## src/rtl/nmc_launch_ctrl.sv

```systemverilog
// NM-Carus kernel launcher: BOOT_PC -> FETCH_EN -> START -> wait DONE, timed and watchdogged.
// START pulses CfgSetupCycles+1 cycles after accept; response holds until rsp_ready_i, one launch at a time.
module nmc_launch_ctrl #(
  parameter int unsigned AddrWidth      = 32,
  parameter int unsigned CntWidth       = 32,
  parameter int unsigned TimeoutCycles  = 100000,
  parameter int unsigned CfgSetupCycles = 2
) (
  input  logic                 clk_i,
  input  logic                 rst_ni,
  input  logic                 req_valid_i,
  output logic                 req_ready_o,
  input  logic [AddrWidth-1:0] req_boot_pc_i,
  input  logic                 abort_i,
  output logic [AddrWidth-1:0] carus_boot_pc_o,
  output logic                 carus_fetch_en_o,
  output logic                 carus_start_o,
  input  logic                 carus_done_i,
  output logic                 busy_o,
  output logic                 rsp_valid_o,
  input  logic                 rsp_ready_i,
  output logic [1:0]           rsp_status_o,
  output logic [CntWidth-1:0]  rsp_cycles_o
);

  typedef enum logic [2:0] {
    ST_IDLE  = 3'd0,
    ST_CFG   = 3'd1,
    ST_START = 3'd2,
    ST_RUN   = 3'd3,
    ST_RESP  = 3'd4
  } state_e;

  localparam logic [1:0] StatusOk      = 2'b00;
  localparam logic [1:0] StatusTimeout = 2'b01;
  localparam logic [1:0] StatusAborted = 2'b10;

  localparam int unsigned SetupWidth = (CfgSetupCycles > 1) ? $clog2(CfgSetupCycles) : 1;
  localparam logic [SetupWidth-1:0] SetupLast = SetupWidth'(CfgSetupCycles - 1);
  localparam logic [CntWidth-1:0]   CntMax    = {CntWidth{1'b1}};
  localparam bit                    TimeoutEn = (TimeoutCycles != 0);
  localparam logic [63:0]           TimeoutVal = 64'(TimeoutCycles);

  state_e                 state_q, state_d;
  logic [SetupWidth-1:0]  setup_q, setup_d;
  logic [CntWidth-1:0]    cnt_q, cnt_d;
  logic [1:0]             status_q, status_d;
  logic [AddrWidth-1:0]   boot_pc_q, boot_pc_d;
  logic                   timeout_hit;

  // Compared at full width so a limit above the counter range simply never fires.
  assign timeout_hit = TimeoutEn && (64'(cnt_q) == TimeoutVal);

  always_ff @(posedge clk_i or negedge rst_ni) begin
    if (!rst_ni) begin
      state_q <= ST_IDLE;
    end else begin
      state_q <= state_d;
    end
  end

  always_comb begin
    state_d   = state_q;
    setup_d   = setup_q;
    cnt_d     = cnt_q;
    status_d  = status_q;
    boot_pc_d = boot_pc_q;
    unique case (state_q)
      ST_IDLE: begin
        if (req_valid_i) begin
          boot_pc_d = req_boot_pc_i;
          cnt_d     = '0;
          setup_d   = '0;
          state_d   = ST_CFG;
        end
      end
      ST_CFG: begin
        if (abort_i) begin
          status_d = StatusAborted;
          state_d  = ST_RESP;
        end else if (setup_q == SetupLast) begin
          state_d = ST_START;
        end else begin
          setup_d = setup_q + SetupWidth'(1);
        end
      end
      ST_START: begin
        cnt_d   = CntWidth'(1);
        state_d = ST_RUN;
      end
      ST_RUN: begin
        // DONE wins over abort, abort wins over the watchdog; the count freezes on exit.
        if (carus_done_i) begin
          status_d = StatusOk;
          state_d  = ST_RESP;
        end else if (abort_i) begin
          status_d = StatusAborted;
          state_d  = ST_RESP;
        end else if (timeout_hit) begin
          status_d = StatusTimeout;
          state_d  = ST_RESP;
        end else if (cnt_q != CntMax) begin
          cnt_d = cnt_q + CntWidth'(1);
        end
      end
      ST_RESP: begin
        if (rsp_ready_i) begin
          state_d = ST_IDLE;
        end
      end
      default: state_d = ST_IDLE;
    endcase
  end

  // Control outputs are registered from the next state so they line up with state_q.
  always_ff @(posedge clk_i or negedge rst_ni) begin
    if (!rst_ni) begin
      setup_q          <= '0;
      cnt_q            <= '0;
      status_q         <= StatusOk;
      boot_pc_q        <= '0;
      req_ready_o      <= 1'b1;
      carus_fetch_en_o <= 1'b0;
      carus_start_o    <= 1'b0;
      busy_o           <= 1'b0;
      rsp_valid_o      <= 1'b0;
    end else begin
      setup_q          <= setup_d;
      cnt_q            <= cnt_d;
      status_q         <= status_d;
      boot_pc_q        <= boot_pc_d;
      req_ready_o      <= (state_d == ST_IDLE);
      carus_fetch_en_o <= (state_d == ST_CFG) || (state_d == ST_START) || (state_d == ST_RUN);
      carus_start_o    <= (state_d == ST_START);
      busy_o           <= (state_d != ST_IDLE);
      rsp_valid_o      <= (state_d == ST_RESP);
    end
  end

  assign carus_boot_pc_o = boot_pc_q;
  assign rsp_status_o    = status_q;
  assign rsp_cycles_o    = cnt_q;

endmodule

```

## config.mk

```make
export PLATFORM = asap7
export DESIGN_NAME = nmc_launch_ctrl
export DESIGN_NICKNAME = d
export VERILOG_FILES = /design/src/rtl/nmc_launch_ctrl.sv
export SDC_FILE = /design/constraint.sdc
export NUM_CORES = 1
export LEC_CHECK = 0
export ABC_CLOCK_PERIOD_IN_PS = 330
export BUFFER_PORTS_ARGS = -buffer_cell BUFx4_ASAP7_75t_R
export CAP_MARGIN = 15
export CORE_ASPECT_RATIO = 0.7
export CORE_MARGIN = 1
export CORE_UTILIZATION = 50
export CORNER = TC
export DETAILED_ROUTE_END_ITERATION = 6
export HOLD_SLACK_MARGIN = 12.0
export PLACE_DENSITY = 0.79
export SYNTH_ARGS = -nofsm -noshare
export SYNTH_HDL_FRONTEND = slang
export SYNTH_SLANG_ARGS = --single-unit
```

## constraint.sdc

```tcl
# times in ps, capacitances in fF
create_clock -name clk_i -period 330 [get_ports clk_i]
set_clock_uncertainty 15 [all_clocks]
set_input_delay 66 -clock clk_i [delete_from_list [all_inputs] [get_ports clk_i]]
set_output_delay 66 -clock clk_i [all_outputs]
set_load 2 [all_outputs]
```

* Word level (Yosys, flattened, before mapping)
Cells that the tools add are included.
** Storage, ports and cells
- Logic and storage cells :: 65
- Bits of input ports :: 38
- Flip-flop bits (word level) :: 75
- Output and inout bits :: 71
** Cells by class
- Equality and inequality tests :: 18
- Reduce and logical (&&, ||, !) cells :: 12
- Add/subtract/negate cells :: 2
- Multiplexer cells :: 23
** Operators with widths (number)
- $mux W32 :: 5
- $pmux W32 S3 :: 1
- $add A32 B1 Y32 const B :: 1
- $eq A32 B17 Y1 const B :: 1
- $ne A32 B32 Y1 const B :: 1
- $mux W3 :: 7
- $pmux W3 S5 :: 1
- $ne A2 B2 Y1 const B :: 7
- $eq A3 B2 Y1 const B :: 4
- $mux W2 :: 4
- $eq A3 B1 Y1 const B :: 2
- $eq A3 B3 Y1 const B :: 2
- $logic_not A3 Y1 :: 2
- $reduce_and A3 Y1 :: 2
- $reduce_and A6 Y1 :: 1
- $reduce_bool A3 Y1 :: 2
- $ne A4 B4 Y1 const B :: 1
- $pmux W2 S2 :: 1
- $reduce_bool A2 Y1 :: 2
- $mux W1 :: 3
- $logic_or A1 B1 Y1 :: 2
- $pmux W1 S2 :: 1
- $reduce_and A2 Y1 :: 1
- $add A1 B1 Y1 const B :: 1

* Longest topological paths before layout
Gate-level depths: netlist of run 1.
- Depth after elaboration :: 8
- Gate-level depth with buffers :: 9
- Gate-level depth less buffers :: 6

* Least setup slack after synthesis of run 1
OpenSTA, ideal clock, no wires.
- Path kind :: flip-flop to flip-flop
- Start :: register cnt_q[23] (netlist: rsp_cycles_o[23])
- End :: register cnt_q[20] (netlist: rsp_cycles_o[20])
- Library setup time :: 22.9 ps
- Data required time :: 292.1 ps
- Clock period less this slack :: 378.6 ps
- Path slack :: -48.6 ps
- Stages on the path, launching flop included :: 8
- Arrival :: 340.7 ps
- Path buffers :: 1
- Cell sequence :: DFFASRHQNx1 > OR4x1 > OR4x1 > AOI21x1 > AOI221x1 > BUFx6f > AO21x1 > NAND2x1
** Between the ends
- Cells in the longest elaborated chain, start to end :: 3
- Elaborated cells between the ends (all ways) :: 5
- Those cells by class :: 4 x eq/ne; 1 x reduce/logical
** Ends and longest elaborated chain
- start, declared :: line 46 : logic [CntWidth-1:0] cnt_q, cnt_d;
- start signal, assigned :: line 129 : cnt_q <= cnt_d;
- $ne A32 B32 Y1 or $eq A32 B17 Y1 (tied branches) :: line 102, 52
- $ne A2 B2 Y1 (no line)
- $reduce_and A6 Y1 (no line) (*)
Mark *: on every way between the ends. The rest lies on a longest branch, timed or not.
A chain may end at the register's enable or synchronous reset.

* Final worst setup path of run 1
- Start :: register cnt_q[3] (netlist: rsp_cycles_o[3])
- End :: register cnt_q[11] (netlist: rsp_cycles_o[11])
** Between the ends
- Cells in the longest elaborated chain, start to end :: 6
- Elaborated cells between the ends (all ways) :: 11
- Those cells by class :: 1 x add/sub; 4 x eq/ne; 5 x mux; 1 x reduce/logical
** Ends and longest elaborated chain
- $add A32 B1 Y32 :: line 103 : cnt_d = cnt_q + CntWidth'(1);
- $mux W32 :: line 102 : end else if (cnt_q != CntMax) begin
- $mux W32 :: line 99 : end else if (timeout_hit) begin
- $mux W32 :: line 96 : end else if (abort_i) begin
- $mux W32 :: line 93 : if (carus_done_i) begin
- $pmux W32 S3 :: line 68 : unique case (state_q)
Several ways; a longest one is shown, not always the timed one. The select of a mux whose other input is x is not followed.

==> impl_table.tex, run 1 <==
\begin{tabular}{lr}
\hline
Metric & Value \\
\hline
\multicolumn{2}{l}{\textbf{Yosys}} \\
\quad Area contributors post-synth & DFFASRHQNx1\_ASAP7\_75t\_R (47\%), AO21x1\_ASAP7\_75t\_R (9.1\%), NOR2x1\_ASAP7\_75t\_R (6.0\%) \\
\quad Yosys reg bits & 74 \\
\quad Instance count of the mapped netlist & 437 \\
\quad Cell types with the highest counts after synthesis & INVx1\_ASAP7\_75t\_R (81), DFFASRHQNx1\_ASAP7\_75t\_R (74), AO21x1\_ASAP7\_75t\_R (62), NOR2x1\_ASAP7\_75t\_R (41) \\
\quad Syn Std Cell Area & 59.5 µm² \\
\quad Dominant cell type by area after synthesis & DFFASRHQNx1\_ASAP7\_75t\_R \\
\quad Unique masters post-synth & 36 \\
\quad Most used flip-flop cell after synthesis & DFFASRHQNx1\_ASAP7\_75t\_R \\
\quad Syn avg cell area & 0.136 µm² \\
\quad Most frequent cell after synthesis & INVx1\_ASAP7\_75t\_R \\
\quad Async S/R FF share, synth & 100\% \\
\quad Area share of the leading cell type in the synthesized netlist & 47.1\% \\
\quad Sequential element share of the synthesized area & 47.1\% \\
\quad Ys Warns & 1 \\
\multicolumn{2}{l}{\textbf{Setup path}} \\
\quad Delay-heaviest family, CP & simple AND/OR/NAND/NOR gates \\
\quad Series of cell instances along the critical path & BUFx3 -> AND4x1 -> AND5x1 -> AND4x2 -> AOI221x1 -> BUFx3 -> AO21x1 -> NAND2x1 \\
\quad Element type at the critical path start & register \\
\quad Type of the worst setup path & register to register \\
\quad Data required time at the worst endpoint & 360 ps \\
\quad Slowest stage cell on the critical path & DFFASRHQNx1\_ASAP7\_75t\_R \\
\quad CP arrival & 372 ps \\
\quad Crit Path Max Fanout & 11 \\
\quad Crit. End Element & register \\
\quad Slowest Stage Delay on Critical Path & 67 ps \\
\quad Crit-path most repeated cell & BUFx3\_ASAP7\_75t\_R \\
\quad Worst path bufs/invs & 2 \\
\multicolumn{2}{l}{\textbf{Routing}} \\
\quad DRC violations left & 0 \\
\quad Drt pass-1 iters & 3 \\
\quad DRC marker count from the first detailed-route iteration & 101 \\
\quad Post-detailed-route via-to-cell ratio & 6.67 \\
\quad Total detailed-routing wirelength & 1.50 mm \\
\quad WL/cell & 1.90 µm \\
\quad Number of vias in the routed layout & 5275 \\
\quad Number of nets with antenna violations after routing & 0 \\
\multicolumn{2}{l}{\textbf{Clocking}} \\
\quad CTS H-Tree Depth & 3 \\
\quad Clock slew at reported path FFs & 25 ps \\
\quad Clk sinks & 74 \\
\quad Clock network latency to the later pin of the worst-skew pair & 65 ps \\
\quad TritonCTS clock tree & built \\
\quad Num CTS Buffers & 9 \\
\quad Root Buffer & BUFx4\_ASAP7\_75t\_R \\
\quad Maximum count of clock buffers along a single path & 2 \\
\multicolumn{2}{l}{\textbf{Floorplan}} \\
\quad Core box area & 115 µm² \\
\quad Number of primary I/O pins & 109 \\
\quad Cell Rows & 33 \\
\quad Die outline width & 15.0 µm \\
\quad Full die area & 167 µm² \\
\quad Starting utilization of the core area & 51.5\% \\
\quad Die height & 11.1 µm \\
\multicolumn{2}{l}{\textbf{Worst hold path}} \\
\quad Worst Hold Class & input pin to async pin \\
\multicolumn{2}{l}{\textbf{Status}} \\
\quad Violated checks & setup timing \\
\quad Status & complete, but fails checks \\
\multicolumn{2}{l}{\textbf{Cells and area}} \\
\quad Number of diodes & 0 \\
\quad Proportion of layout cells with a drive suffix above 1 & 38.5\% \\
\quad Filler Cell Count & 586 \\
\quad Number of cells in the finished layout apart from fillers & 791 \\
\quad Total Nets Final & 758 \\
\quad Final Instance Area & 85.9 µm² \\
\quad Area grow syn2layout & 44.4\% \\
\multicolumn{2}{l}{\textbf{Run}} \\
\quad Reported max-cap violation count & 0 \\
\multicolumn{2}{l}{\textbf{STA}} \\
\quad Worst setup margin & -11.7 ps \\
\quad Transition time at the pin with the least slew margin & 114 ps \\
\quad Normalized max-slew margin & 64.3\% \\
\quad Slew Viols, Final & 0 \\
\quad Setup repair after global routing missed its margin & true \\
\quad Total of endpoints with negative setup slack in the final report & 30 \\
\quad Post-route clock period utilization & 104\% \\
\quad Shortest period the worst path allows & 342 ps \\
\quad Hold violation count in the final report & 0 \\
\quad Max Fclk & 2930 MHz \\
\multicolumn{2}{l}{\textbf{Placement}} \\
\quad Placed Cells incl. Taps & 733 \\
\quad Gp weighted congestion & 0.592 \\
\quad DPL Wire Length & 1.09 mm \\
\quad I/O Buffers & 108 \\
\quad Area after DPL & 80.6 µm² \\
\multicolumn{2}{l}{\textbf{Global route}} \\
\quad Largest net degree at the start of global routing & 42 \\
\quad First-pass GRT wire length & 2.40 mm \\
\quad Number of global-route vias before repair & 4931 \\
\quad Overall fraction of global-route tracks in use & 11.0\% \\
\quad Overflow left after global routing & 0 \\
\multicolumn{2}{l}{\textbf{Power}} \\
\quad Leakage & 74.8 nW \\
\quad Share of total power in sequential cells & 28.9\% \\
\quad Total Power Consumption & 1.28 mW \\
\quad Switching power as a share of total power & 39.7\% \\
\quad Logic gate share of total power & 55.9\% \\
\quad Cell Pwr Density & 15000 mW/mm² \\
\quad Internal & 0.775 mW \\
\quad Maximum resistive drop on vdd & 0.00559 V \\
\quad Clk pwr share & 15.3\% \\
\quad Total net switching power & 0.510 mW \\
\hline
\end{tabular}
==> registers in the layout (all words and copies together) (netlist names) <==
signal and cells:
carus_boot_pc_o 32, rsp_cycles_o 32, rsp_status_o 2, state_q 2, busy_o 1, carus_fetch_en_o 1
carus_start_o 1, req_ready_o 1, rsp_valid_o 1, setup_q 1
==> power by group through the flow <==
stage	Sequential, mW	Clock (mW)	Combinational (mW)
final	0.371	0.196	0.718
after global routing	0.376	0.204	0.750
after floorplan	0.375	0	0.469
after detailed placement	0.378	0	0.687
after CTS	0.371	0.197	0.716
after global placement	0.376	0	0.679
==> placed cells by master (no fill, tap or decap), drive strengths merged <==
master and n:
AO221 3, NAND2 18, DFFASRHQN 74, AO21 62
AND3 5, OA31 1, TIEHI 74, XNOR2 1
AOI221 1, AOI22 2, OAI21 12, AOI211 2
OR3 18, AO22 3, OR2 8, NOR2 41
NOR3 4, AO32 2, AO31 1, OAI22 4
AOI21 5, AND5 6, BUF 233, INV 86
OR5 12, OA211 2, OR4 13, OA21 9
AND4 17, AND2 6
==> worst register-to-register path: stages, from the launching register on <==
cell and delay [ps]:
DFFASRHQNx1_ASAP7_75t_R 67, BUFx3_ASAP7_75t_R 24, AND4x1_ASAP7_75t_R 30, AND5x1_ASAP7_75t_R 37
AND4x2_ASAP7_75t_R 43, AOI221x1_ASAP7_75t_R 29, BUFx3_ASAP7_75t_R 40, AO21x1_ASAP7_75t_R 28
NAND2x1_ASAP7_75t_R 11
==> layer usage <==
metal / global-route usage [%] / vias to the layer above / wire length (µm) / share of wire [%]
M4: 3.55 / 76 / 172 / 11
M7: 0 / - / 0 / 0
M6: 0 / 0 / 0 / 0
M5: 2.96 / 0 / 65 / 4.3
M1: - / 1977 / - / -
M3: 21.7 / 397 / 706 / 47
M2: 25.9 / 2825 / 557 / 37
==> what timing repair did <==
item                                    CTS  global route
hold buffers                             25             7
endpoints found under the setup margin   32            33
endpoints found under the hold margin    63             7
cloned                                    1             0
gates resized for setup                   7             0
setup buffers                             8             1
pin swaps                                14             4
==> stage by stage <==
stage          hold slack, ps  worst slack (ps)  utilization, %  setup TNS [ps]
2_1_floorplan            24.3             -44.3               -            -834
3_3_place_gp             49.0             -21.1            69.8            -174
3_5_place_dp             51.1             -25.8            69.8            -328
4_1_cts                  12.0             -9.17            73.9            -113
5_1_grt                  13.5             -19.4            74.4            -367
6_report                 13.0             -11.7            74.4            -178
==> cell families (layout without fill, tap and decap cells) <==
logic type             count (synthesis)  in the layout  share of synthesized area [%]
AO/OA/AOI/OAI                        109            109                           19.4
XOR/XNOR                               1              1                          0.270
buffers and inverters                104            319                           9.16
flip-flops                            74             74                           47.1
other                                  1             74                         0.0735
AND/OR/NAND/NOR                      148            148                           24.0
==> area by class of cell <==
class	count	area [µm²]	share of cell area, %
tap	66	1.92	2.24
clock inverter	4	0.365	0.424
tie	74	3.24	3.77
timing repair buffer	221	21.0	24.5
clock buffer	12	1.53	1.78
multi-input combinational	258	26.2	30.4
sequential	74	28.1	32.7
inverter	82	3.62	4.21
==> path summary, 6_finish.rpt <==
| path | from | end | slack [ps] | cells past startpoint |
|---|---|---|---|---|
| max | rsp_cycles_o[3] | rsp_cycles_o[11] | -12 | 8 |
| max reg2reg | rsp_cycles_o[3] | rsp_cycles_o[11] | -12 | 8 |
| min in group clk_i | req_boot_pc_i[8] | carus_boot_pc_o[8] | 28 | 3 |
| min | rst_ni | carus_boot_pc_o[24] | 13 | 2 |
| min reg2reg | setup_q | setup_q | 50 | 1 |
| max in group asynchronous | rst_ni | rsp_cycles_o[5] | 192 | 3 |
No activity file was read; power rests on OpenSTA's default activity.
==> run 2, diff against run 1 <==
--- a/config.mk
+++ b/config.mk
@@ -13,6 +13,7 @@
 export CORE_UTILIZATION = 50
 export CORNER = TC
 export DETAILED_ROUTE_END_ITERATION = 6
+export GPL_ROUTABILITY_DRIVEN = 0
 export HOLD_SLACK_MARGIN = 12.0
 export PLACE_DENSITY = 0.79
 export SYNTH_ARGS = -nofsm -noshare
==> constraint.sdc (replaced) <==
# times in ps, capacitances in fF
create_clock -name clk_i -period 330 [get_ports clk_i]
set_clock_uncertainty 15 [all_clocks]
set_input_delay 49.5 -clock clk_i [delete_from_list [all_inputs] [get_ports clk_i]]
set_output_delay 49.5 -clock clk_i [all_outputs]
set_load 2 [all_outputs]
==> run 2 against run 1 <==
Against the previous run: count of clock-buffer cells in the layout decreased by 1; critical path type unchanged; cell count increased by 4.4%; the run still ends with setup timing unresolved; flip-flop and latch count unchanged; critical path depth decreased by 1; register-to-register slack got worse by 8 ps; clock power decreased by 7%; die area unchanged; total power decreased by 0.26%; fmax decreased by 2.3%; non-clock buffer count increased by 35.
==> impl_table.tex, run 2 (synthesized netlist as in run 1, its figures left out) <==
\begin{tabular}{lr}
\hline
Metric & Value \\
\hline
\multicolumn{2}{l}{\textbf{Clocking}} \\
\quad Maximum count of clock buffers along a single path & 2 (unchanged) \\
\quad Clock slew at reported path FFs & 25 ps (about the same) \\
\quad Clock network latency to the later pin of the worst-skew pair & 64 ps (about the same) \\
\quad Num CTS Buffers & 9 (unchanged) \\
\quad Clk sinks & 74 (unchanged) \\
\quad CTS H-Tree Depth & 3 (unchanged) \\
\quad Root Buffer & BUFx4\_ASAP7\_75t\_R \\
\quad TritonCTS clock tree & built \\
\multicolumn{2}{l}{\textbf{Routing}} \\
\quad WL/cell & 1.90 µm (+0.16\%) \\
\quad Number of vias in the routed layout & 5551 (+5.2\%) \\
\quad DRC marker count from the first detailed-route iteration & 209 (+110\%) \\
\quad Total detailed-routing wirelength & 1.57 mm (+4.6\%) \\
\quad Post-detailed-route via-to-cell ratio & 6.72 (+0.77\%) \\
\quad Number of nets with antenna violations after routing & 0 (unchanged) \\
\quad Drt pass-1 iters & 4 (+1) \\
\quad DRC violations left & 0 (unchanged) \\
\multicolumn{2}{l}{\textbf{Setup path}} \\
\quad Number of stages on the worst setup path & 7 (-1) \\
\quad Worst path bufs/invs & 1 (-1) \\
\quad Slowest Stage Delay on Critical Path & 79 ps (+12 ps) \\
\quad Crit. End Element & register \\
\quad Delay-heaviest family, CP & simple AND/OR/NAND/NOR gates \\
\quad Data required time at the worst endpoint & 374 ps (+14 ps) \\
\quad R2R Path Start & rsp\_cycles\_o[18] \\
\quad Element type at the critical path start & register \\
\quad Crit-path most repeated cell & AND5x1\_ASAP7\_75t\_R \\
\quad Type of the worst setup path & register to register \\
\quad Series of cell instances along the critical path & AND4x1 -> AND5x1 -> AND4x2 -> AOI221x1 -> BUFx6f -> AND5x1 -> AO21x1 \\
\quad Worst-case reg-to-reg path depth & 7 (-1) \\
\quad Crit Path Max Fanout & 21 (+10) \\
\quad Slowest stage cell on the critical path & DFFASRHQNx1\_ASAP7\_75t\_R \\
\quad FF-to-FF setup slack & -20 ps (-8 ps) \\
\quad Capture point of the worst reg-to-reg path & rsp\_cycles\_o[22] \\
\quad CP arrival & 394 ps (+22 ps) \\
\multicolumn{2}{l}{\textbf{STA}} \\
\quad Normalized max-slew margin & 62.4\% (-1.9 points) \\
\quad Setup repair after global routing missed its margin & true \\
\quad Shortest period the worst path allows & 350 ps (+8.06 ps) \\
\quad Post-route clock period utilization & 106\% (+2.4 points) \\
\quad Slew Viols, Final & 0 (unchanged) \\
\quad Minimum hold slack & 15.4 ps (+2.34 ps) \\
\quad Transition time at the pin with the least slew margin & 120 ps (+6.21 ps) \\
\quad Hold violation count in the final report & 0 (unchanged) \\
\quad Worst setup margin & -19.8 ps (-8.06 ps) \\
\quad Max Fclk & 2860 MHz (-2.3\%) \\
\quad Total of endpoints with negative setup slack in the final report & 37 (+23\%) \\
\multicolumn{2}{l}{\textbf{Power}} \\
\quad Leakage & 78.1 nW (+4.4\%) \\
\quad Cell Pwr Density & 14400 mW/mm² (-3.4\%) \\
\quad Maximum resistive drop on vdd & 0.00599 V (+7.1\%) \\
\quad Total Power Consumption & 1.28 mW (-0.26\%) \\
\multicolumn{2}{l}{\textbf{Run}} \\
\quad Reported max-cap violation count & 0 (unchanged) \\
\multicolumn{2}{l}{\textbf{Worst hold path}} \\
\quad Worst Hold Path Cells & 4 \\
\quad Min-Delay Endpoint & rsp\_status\_o[1] \\
\quad Worst Hold Launch & carus\_done\_i \\
\quad Worst Hold Class & input pin to register \\
\multicolumn{2}{l}{\textbf{Cells and area}} \\
\quad Total Nets Final & 793 (+4.6\%) \\
\quad Reg area & 28.1 µm² (unchanged) \\
\quad Most frequent standard cell in the layout excluding fill and tap cells & BUFx4\_ASAP7\_75t\_R \\
\quad Proportion of layout cells with a drive suffix above 1 & 41.8\% (+3.4 points) \\
\quad Commonest cells after routing, fill and taps aside & BUFx4\_ASAP7\_75t\_R (117), INVx1\_ASAP7\_75t\_R (78), DFFASRHQNx1\_ASAP7\_75t\_R (74), TIEHIx1\_ASAP7\_75t\_R (74), BUFx3\_ASAP7\_75t\_R (72) \\
\quad Filler Cell Count & 559 (-4.6\%) \\
\quad Footprint of the multi-input gates & 26.4 µm² (+0.95\%) \\
\quad Number of diodes & 0 (unchanged) \\
\quad Area grow syn2layout & 49.1\% \\
\quad Number of cells in the finished layout apart from fillers & 826 (+4.4\%) \\
\quad Fraction of the core area covered by cells at the end of the flow & 76.8\% (+2.4 points) \\
\multicolumn{2}{l}{\textbf{Global route}} \\
\quad Overall fraction of global-route tracks in use & 11.5\% (+0.42 points) \\
\quad Overflow left after global routing & 0 (unchanged) \\
\quad Number of global-route vias before repair & 5104 (+3.5\%) \\
\quad First-pass GRT wire length & 2.48 mm (+3.5\%) \\
\quad Largest net degree at the start of global routing & 46 (+9.5\%) \\
\multicolumn{2}{l}{\textbf{Status}} \\
\quad Violated checks & setup timing \\
\quad Status & complete, but fails checks \\
\multicolumn{2}{l}{\textbf{Placement}} \\
\quad I/O Buffers & 108 (unchanged) \\
\quad DPL Wire Length & 1.10 mm (+0.76\%) \\
\quad Placed Cells incl. Taps & 730 (-0.41\%) \\
\multicolumn{2}{l}{\textbf{Floorplan}} \\
\quad Number of primary I/O pins & 109 (unchanged) \\
\quad Full die area & 167 µm² (unchanged) \\
\quad Core box area & 115 µm² (unchanged) \\
\quad Die outline width & 15.0 µm (unchanged) \\
\quad Cell Rows & 33 (unchanged) \\
\quad Die height & 11.1 µm (unchanged) \\
\quad Starting utilization of the core area & 51.5\% (unchanged) \\
\hline
\end{tabular}
## run 2: cell count changes in the layout (fill, tap and decap cells not counted), sizes merged
| cell | previous run | this run |
|---|---|---|
| BUF | 233 | 267 |
| INV | 86 | 87 |
## run 2: layer usage
layer	GRT usage, %	up-vias	wire, µm
M6	0	0	0
M1	-	2046	-
M4	3.76	81	204
M3	23.0	476	759
M5	2.86	0	55
M2	26.5	2948	550
M7	0	-	0
## run 2: final cells by class
| cell class | count | share of cell area (%) |
|---|---|---|
| Sequential cell | 74 | 31.6 |
| Multi-Input combinational cell | 258 | 29.8 |
| Timing Repair Buffer | 256 | 26.7 |
| Inverter | 82 | 4.11 |
| Tie cell | 74 | 3.65 |
| Tap cell | 66 | 2.17 |
| Clock buffer | 11 | 1.50 |
| Clock inverter | 5 | 0.477 |
## run 2: tightest hold or removal path: cells and delay by family
kind	cells	cell delay, ps
buf+inv	1	20
compound gates	2	35
simple gates	1	7
## run 2: worst max-delay path by stage
stage / endpoint / start
floorplan: rsp_cycles_o[20] / rsp_cycles_o[24]
global placement: rsp_cycles_o[25] / rsp_cycles_o[5]
detailed placement: rsp_cycles_o[25] / rsp_cycles_o[5]
CTS: rsp_cycles_o[23] / rsp_cycles_o[3]
global route: rsp_cycles_o[22] / rsp_cycles_o[18]
finish: rsp_cycles_o[22] / rsp_cycles_o[18]
## run 2: where the power goes
group / internal (mW) / leakage, nW / switching, mW
Combinational: 0.365 / 64.3 / 0.362
Clock: 0.0816 / 2.17 / 0.101
Sequential: 0.319 / 11.7 / 0.0526
## run 2: timing repair
item | CTS | global route
cloned | 2 | 0
hold endpoints to repair | 88 | 14
pin swaps | 12 | 17
gates resized for setup | 12 | 4
setup endpoints to repair | 30 | 39
setup buffers | 10 | 3
hold buffers | 51 | 14
## run 2: per-stage QoR
| step | setup slack, ps | TNS [ps] | cell area (µm²) |
|---|---|---|---|
| 3_3_place_gp | -22.6 | -184 | 80.4 |
| 5_1_grt | -23.5 | -520 | 88.7 |
| 4_1_cts | -13.6 | -219 | 87.2 |
| 3_5_place_dp | -28.3 | -336 | 80.4 |
| 6_report | -19.8 | -357 | 88.7 |
| 2_1_floorplan | -44.3 | -834 | 63.0 |
==> run 3, diff against run 2 <==
--- a/config.mk
+++ b/config.mk
@@ -5,7 +5,7 @@
 export SDC_FILE = /design/constraint.sdc
 export NUM_CORES = 1
 export LEC_CHECK = 0
-export ABC_CLOCK_PERIOD_IN_PS = 330
+export ABC_CLOCK_PERIOD_IN_PS = 320
 export BUFFER_PORTS_ARGS = -buffer_cell BUFx4_ASAP7_75t_R
 export CAP_MARGIN = 15
 export CORE_ASPECT_RATIO = 0.7
==> constraint.sdc (replaced) <==
# times in ps, capacitances in fF
create_clock -name clk_i -period 320 [get_ports clk_i]
set_clock_uncertainty 15 [all_clocks]
set_input_delay 48 -clock clk_i [delete_from_list [all_inputs] [get_ports clk_i]]
set_output_delay 48 -clock clk_i [all_outputs]
set_load 2 [all_outputs]
==> run 3 against run 2 <==
Against the previous run: the flow still finishes with violations (setup timing); non-clock buffer count increased by 21; first-iteration DRC count fell by 35%; count of clock-buffer cells in the layout stayed put; core utilization increased by 2.1 points; sequential share of layout area fell by 0.82 points; total power rose by 7.9%; via count up 2.3%; fmax increased by 2.6%; critical path type unchanged.
==> impl_table.tex, run 3 (synthesized netlist as in run 1, its figures left out) <==
\begin{tabular}{lr}
\hline
Metric & Value \\
\hline
\multicolumn{2}{l}{\textbf{Status}} \\
\quad Status & complete, but fails checks \\
\quad Violated checks & setup timing \\
\multicolumn{2}{l}{\textbf{Setup path}} \\
\quad Worst path bufs/invs & 2 (+1) \\
\quad R2R Path Start & rsp\_cycles\_o[22] \\
\quad CP arrival & 372 ps (-22 ps) \\
\quad Crit. End Element & register \\
\quad Data required time at the worst endpoint & 351 ps (-23 ps) \\
\quad Type of the worst setup path & register to register \\
\quad Crit-path most repeated cell & AND4x1\_ASAP7\_75t\_R \\
\quad Crit Path Max Fanout & 6 (-71\%) \\
\quad Slowest stage cell on the critical path & DFFASRHQNx1\_ASAP7\_75t\_R \\
\quad Series of cell instances along the critical path & AND4x1 -> AND4x1 -> AND4x2 -> AOI221x1 -> BUFx6f -> BUFx12f -> AO21x1 -> NAND2x1 \\
\quad Element type at the critical path start & register \\
\quad Delay-heaviest family, CP & simple AND/OR/NAND/NOR gates \\
\quad Slowest Stage Delay on Critical Path & 75 ps (-4 ps) \\
\quad Origin of the worst setup path & rsp\_cycles\_o[22] \\
\multicolumn{2}{l}{\textbf{STA}} \\
\quad Post-Route Setup TNS & -549 ps (-192 ps) \\
\quad Shortest period the worst path allows & 341 ps (-8.87 ps) \\
\quad Slew Viols, Final & 0 (unchanged) \\
\quad Transition time at the pin with the least slew margin & 183 ps (+62.2 ps) \\
\quad Setup repair after global routing missed its margin & true \\
\quad Normalized max-slew margin & 42.9\% (-19 points) \\
\quad Worst setup margin & -20.9 ps (-1.13 ps) \\
\quad Max Fclk & 2930 MHz (+2.6\%) \\
\quad Post-route clock period utilization & 107\% (+0.54 points) \\
\quad Total of endpoints with negative setup slack in the final report & 38 (+2.7\%) \\
\quad Hold violation count in the final report & 0 (unchanged) \\
\multicolumn{2}{l}{\textbf{Global route}} \\
\quad Number of global-route vias before repair & 5262 (+3.1\%) \\
\quad Overall fraction of global-route tracks in use & 11.9\% (+0.43 points) \\
\quad First-pass GRT wire length & 2.56 mm (+3.1\%) \\
\quad Largest net degree at the start of global routing & 42 (-8.7\%) \\
\quad Overflow left after global routing & 0 (unchanged) \\
\multicolumn{2}{l}{\textbf{Floorplan}} \\
\quad Die height & 11.1 µm (unchanged) \\
\quad Die outline width & 15.0 µm (unchanged) \\
\quad Starting utilization of the core area & 51.5\% (unchanged) \\
\quad Core box area & 115 µm² (unchanged) \\
\quad Number of primary I/O pins & 109 (unchanged) \\
\quad Full die area & 167 µm² (unchanged) \\
\quad Cell Rows & 33 (unchanged) \\
\multicolumn{2}{l}{\textbf{Cells and area}} \\
\quad Most frequent standard cell in the layout excluding fill and tap cells & BUFx4\_ASAP7\_75t\_R \\
\quad Area grow syn2layout & 53.1\% \\
\quad Commonest cells after routing, fill and taps aside & BUFx4\_ASAP7\_75t\_R (117), BUFx3\_ASAP7\_75t\_R (84), INVx1\_ASAP7\_75t\_R (78) \\
\quad Fraction of the core area covered by cells at the end of the flow & 78.9\% (+2.1 points) \\
\quad Total Nets Final & 814 (+2.6\%) \\
\quad Final Instance Area & 91.1 µm² (+2.7\%) \\
\quad Number of diodes & 0 (unchanged) \\
\quad Number of cells in the finished layout apart from fillers & 847 (+2.5\%) \\
\quad Proportion of layout cells with a drive suffix above 1 & 43.8\% (+1.9 points) \\
\multicolumn{2}{l}{\textbf{Placement}} \\
\quad DPL Wire Length & 1.12 mm (+2.0\%) \\
\quad I/O Buffers & 108 (unchanged) \\
\quad Placed Cells incl. Taps & 744 (+1.9\%) \\
\quad Area after DPL & 81.4 µm² (+1.3\%) \\
\multicolumn{2}{l}{\textbf{Routing}} \\
\quad Total detailed-routing wirelength & 1.61 mm (+2.3\%) \\
\quad Drt pass-1 iters & 4 (unchanged) \\
\quad DRC violations left & 0 (unchanged) \\
\quad WL/cell & 1.90 µm (-0.24\%) \\
\quad Post-detailed-route via-to-cell ratio & 6.70 (-0.27\%) \\
\quad DRC marker count from the first detailed-route iteration & 136 (-35\%) \\
\quad Number of vias in the routed layout & 5677 (+2.3\%) \\
\quad Number of nets with antenna violations after routing & 0 (unchanged) \\
\multicolumn{2}{l}{\textbf{Clocking}} \\
\quad Maximum count of clock buffers along a single path & 2 (unchanged) \\
\quad Root Buffer & BUFx4\_ASAP7\_75t\_R \\
\quad Clk sinks & 74 (unchanged) \\
\quad Clock network latency to the later pin of the worst-skew pair & 65 ps (about the same) \\
\quad Clock slew at reported path FFs & 26 ps (about the same) \\
\quad Num CTS Buffers & 9 (unchanged) \\
\quad CTS H-Tree Depth & 3 (unchanged) \\
\quad TritonCTS clock tree & built \\
\multicolumn{2}{l}{\textbf{Power}} \\
\quad Leakage & 82.1 nW (+5.1\%) \\
\quad Maximum resistive drop on vdd & 0.00460 V (-23\%) \\
\quad Total Power Consumption & 1.38 mW (+7.9\%) \\
\quad Cell Pwr Density & 15200 mW/mm² (+5.1\%) \\
\multicolumn{2}{l}{\textbf{Run}} \\
\quad Reported max-cap violation count & 0 (unchanged) \\
\multicolumn{2}{l}{\textbf{Worst hold path}} \\
\quad Worst Hold Class & input pin to register \\
\quad Worst Hold Launch & rsp\_ready\_i \\
\hline
\end{tabular}
[run 3: cell count changes in the layout (fill, tap and decap cells not counted), sizes merged]
cell,change
BUF,+21
[run 3: repair_timing]
item                                   in CTS  in global routing
hold buffers                               69                  0
pin swaps                                  29                 26
cloned                                      3                  0
resized for setup                          18                 11
setup buffers                              11                  4
setup endpoints to repair                  36                 38
endpoints found under the hold margin      71                  0
[run 3: cell type report]
class / count / area (µm²)
well taps: 66 / 1.92
repair buffers: 277 / 25.9
clock inverters: 5 / 0.452
multi-input cells: 258 / 26.7
flip-flops and latches: 74 / 28.1
tie cells: 74 / 3.24
inverters: 82 / 3.66
clock buffers: 11 / 1.20
fillers: 568 / 24.4
[run 3: worst paths after layout]
kind	endpoint	slack, ps	cells past startpoint
hold reg to reg	setup_q	49	1
setup reg to reg	rsp_cycles_o[5]	-21	8
max in group asynchronous	carus_boot_pc_o[3]	173	5
min in group asynchronous	rsp_cycles_o[31]	37	5
hold / removal	rsp_valid_o	18	5
setup / recovery	rsp_cycles_o[5]	-21	8
[run 3: worst register-to-register path, stage by stage (launching register included)]
cell and delay (ps):
DFFASRHQNx1_ASAP7_75t_R 75, AND4x1_ASAP7_75t_R 46, AND4x1_ASAP7_75t_R 34, AND4x2_ASAP7_75t_R 43, AOI221x1_ASAP7_75t_R 24, BUFx6f_ASAP7_75t_R 29
BUFx12f_ASAP7_75t_R 21, AO21x1_ASAP7_75t_R 24, NAND2x1_ASAP7_75t_R 11
[run 3: power breakdown]
group | leakage (nW) | internal [mW] | switching (mW)
Sequential | 11.7 | 0.329 | 0.0569
Clock | 1.99 | 0.0749 | 0.105
Combinational | 68.4 | 0.425 | 0.391
[run 3: through the flow]
step | setup WS [ps] | hold WS, ps
4_1_cts | -16.4 | 17.7
3_3_place_gp | -39.8 | 48.5
6_report | -20.9 | 18.0
2_1_floorplan | -54.3 | 6.33
3_5_place_dp | -44.9 | 50.2
5_1_grt | -26.8 | 15.8
[run 3: metal layers]
| layer | wire length, µm | track usage (%) |
|---|---|---|
| M2 | 549 | 26.7 |
| M6 | 0 | 0 |
| M4 | 204 | 4.18 |
| M3 | 787 | 24.0 |
| M7 | 0 | 0 |
| M5 | 65 | 3.32 |
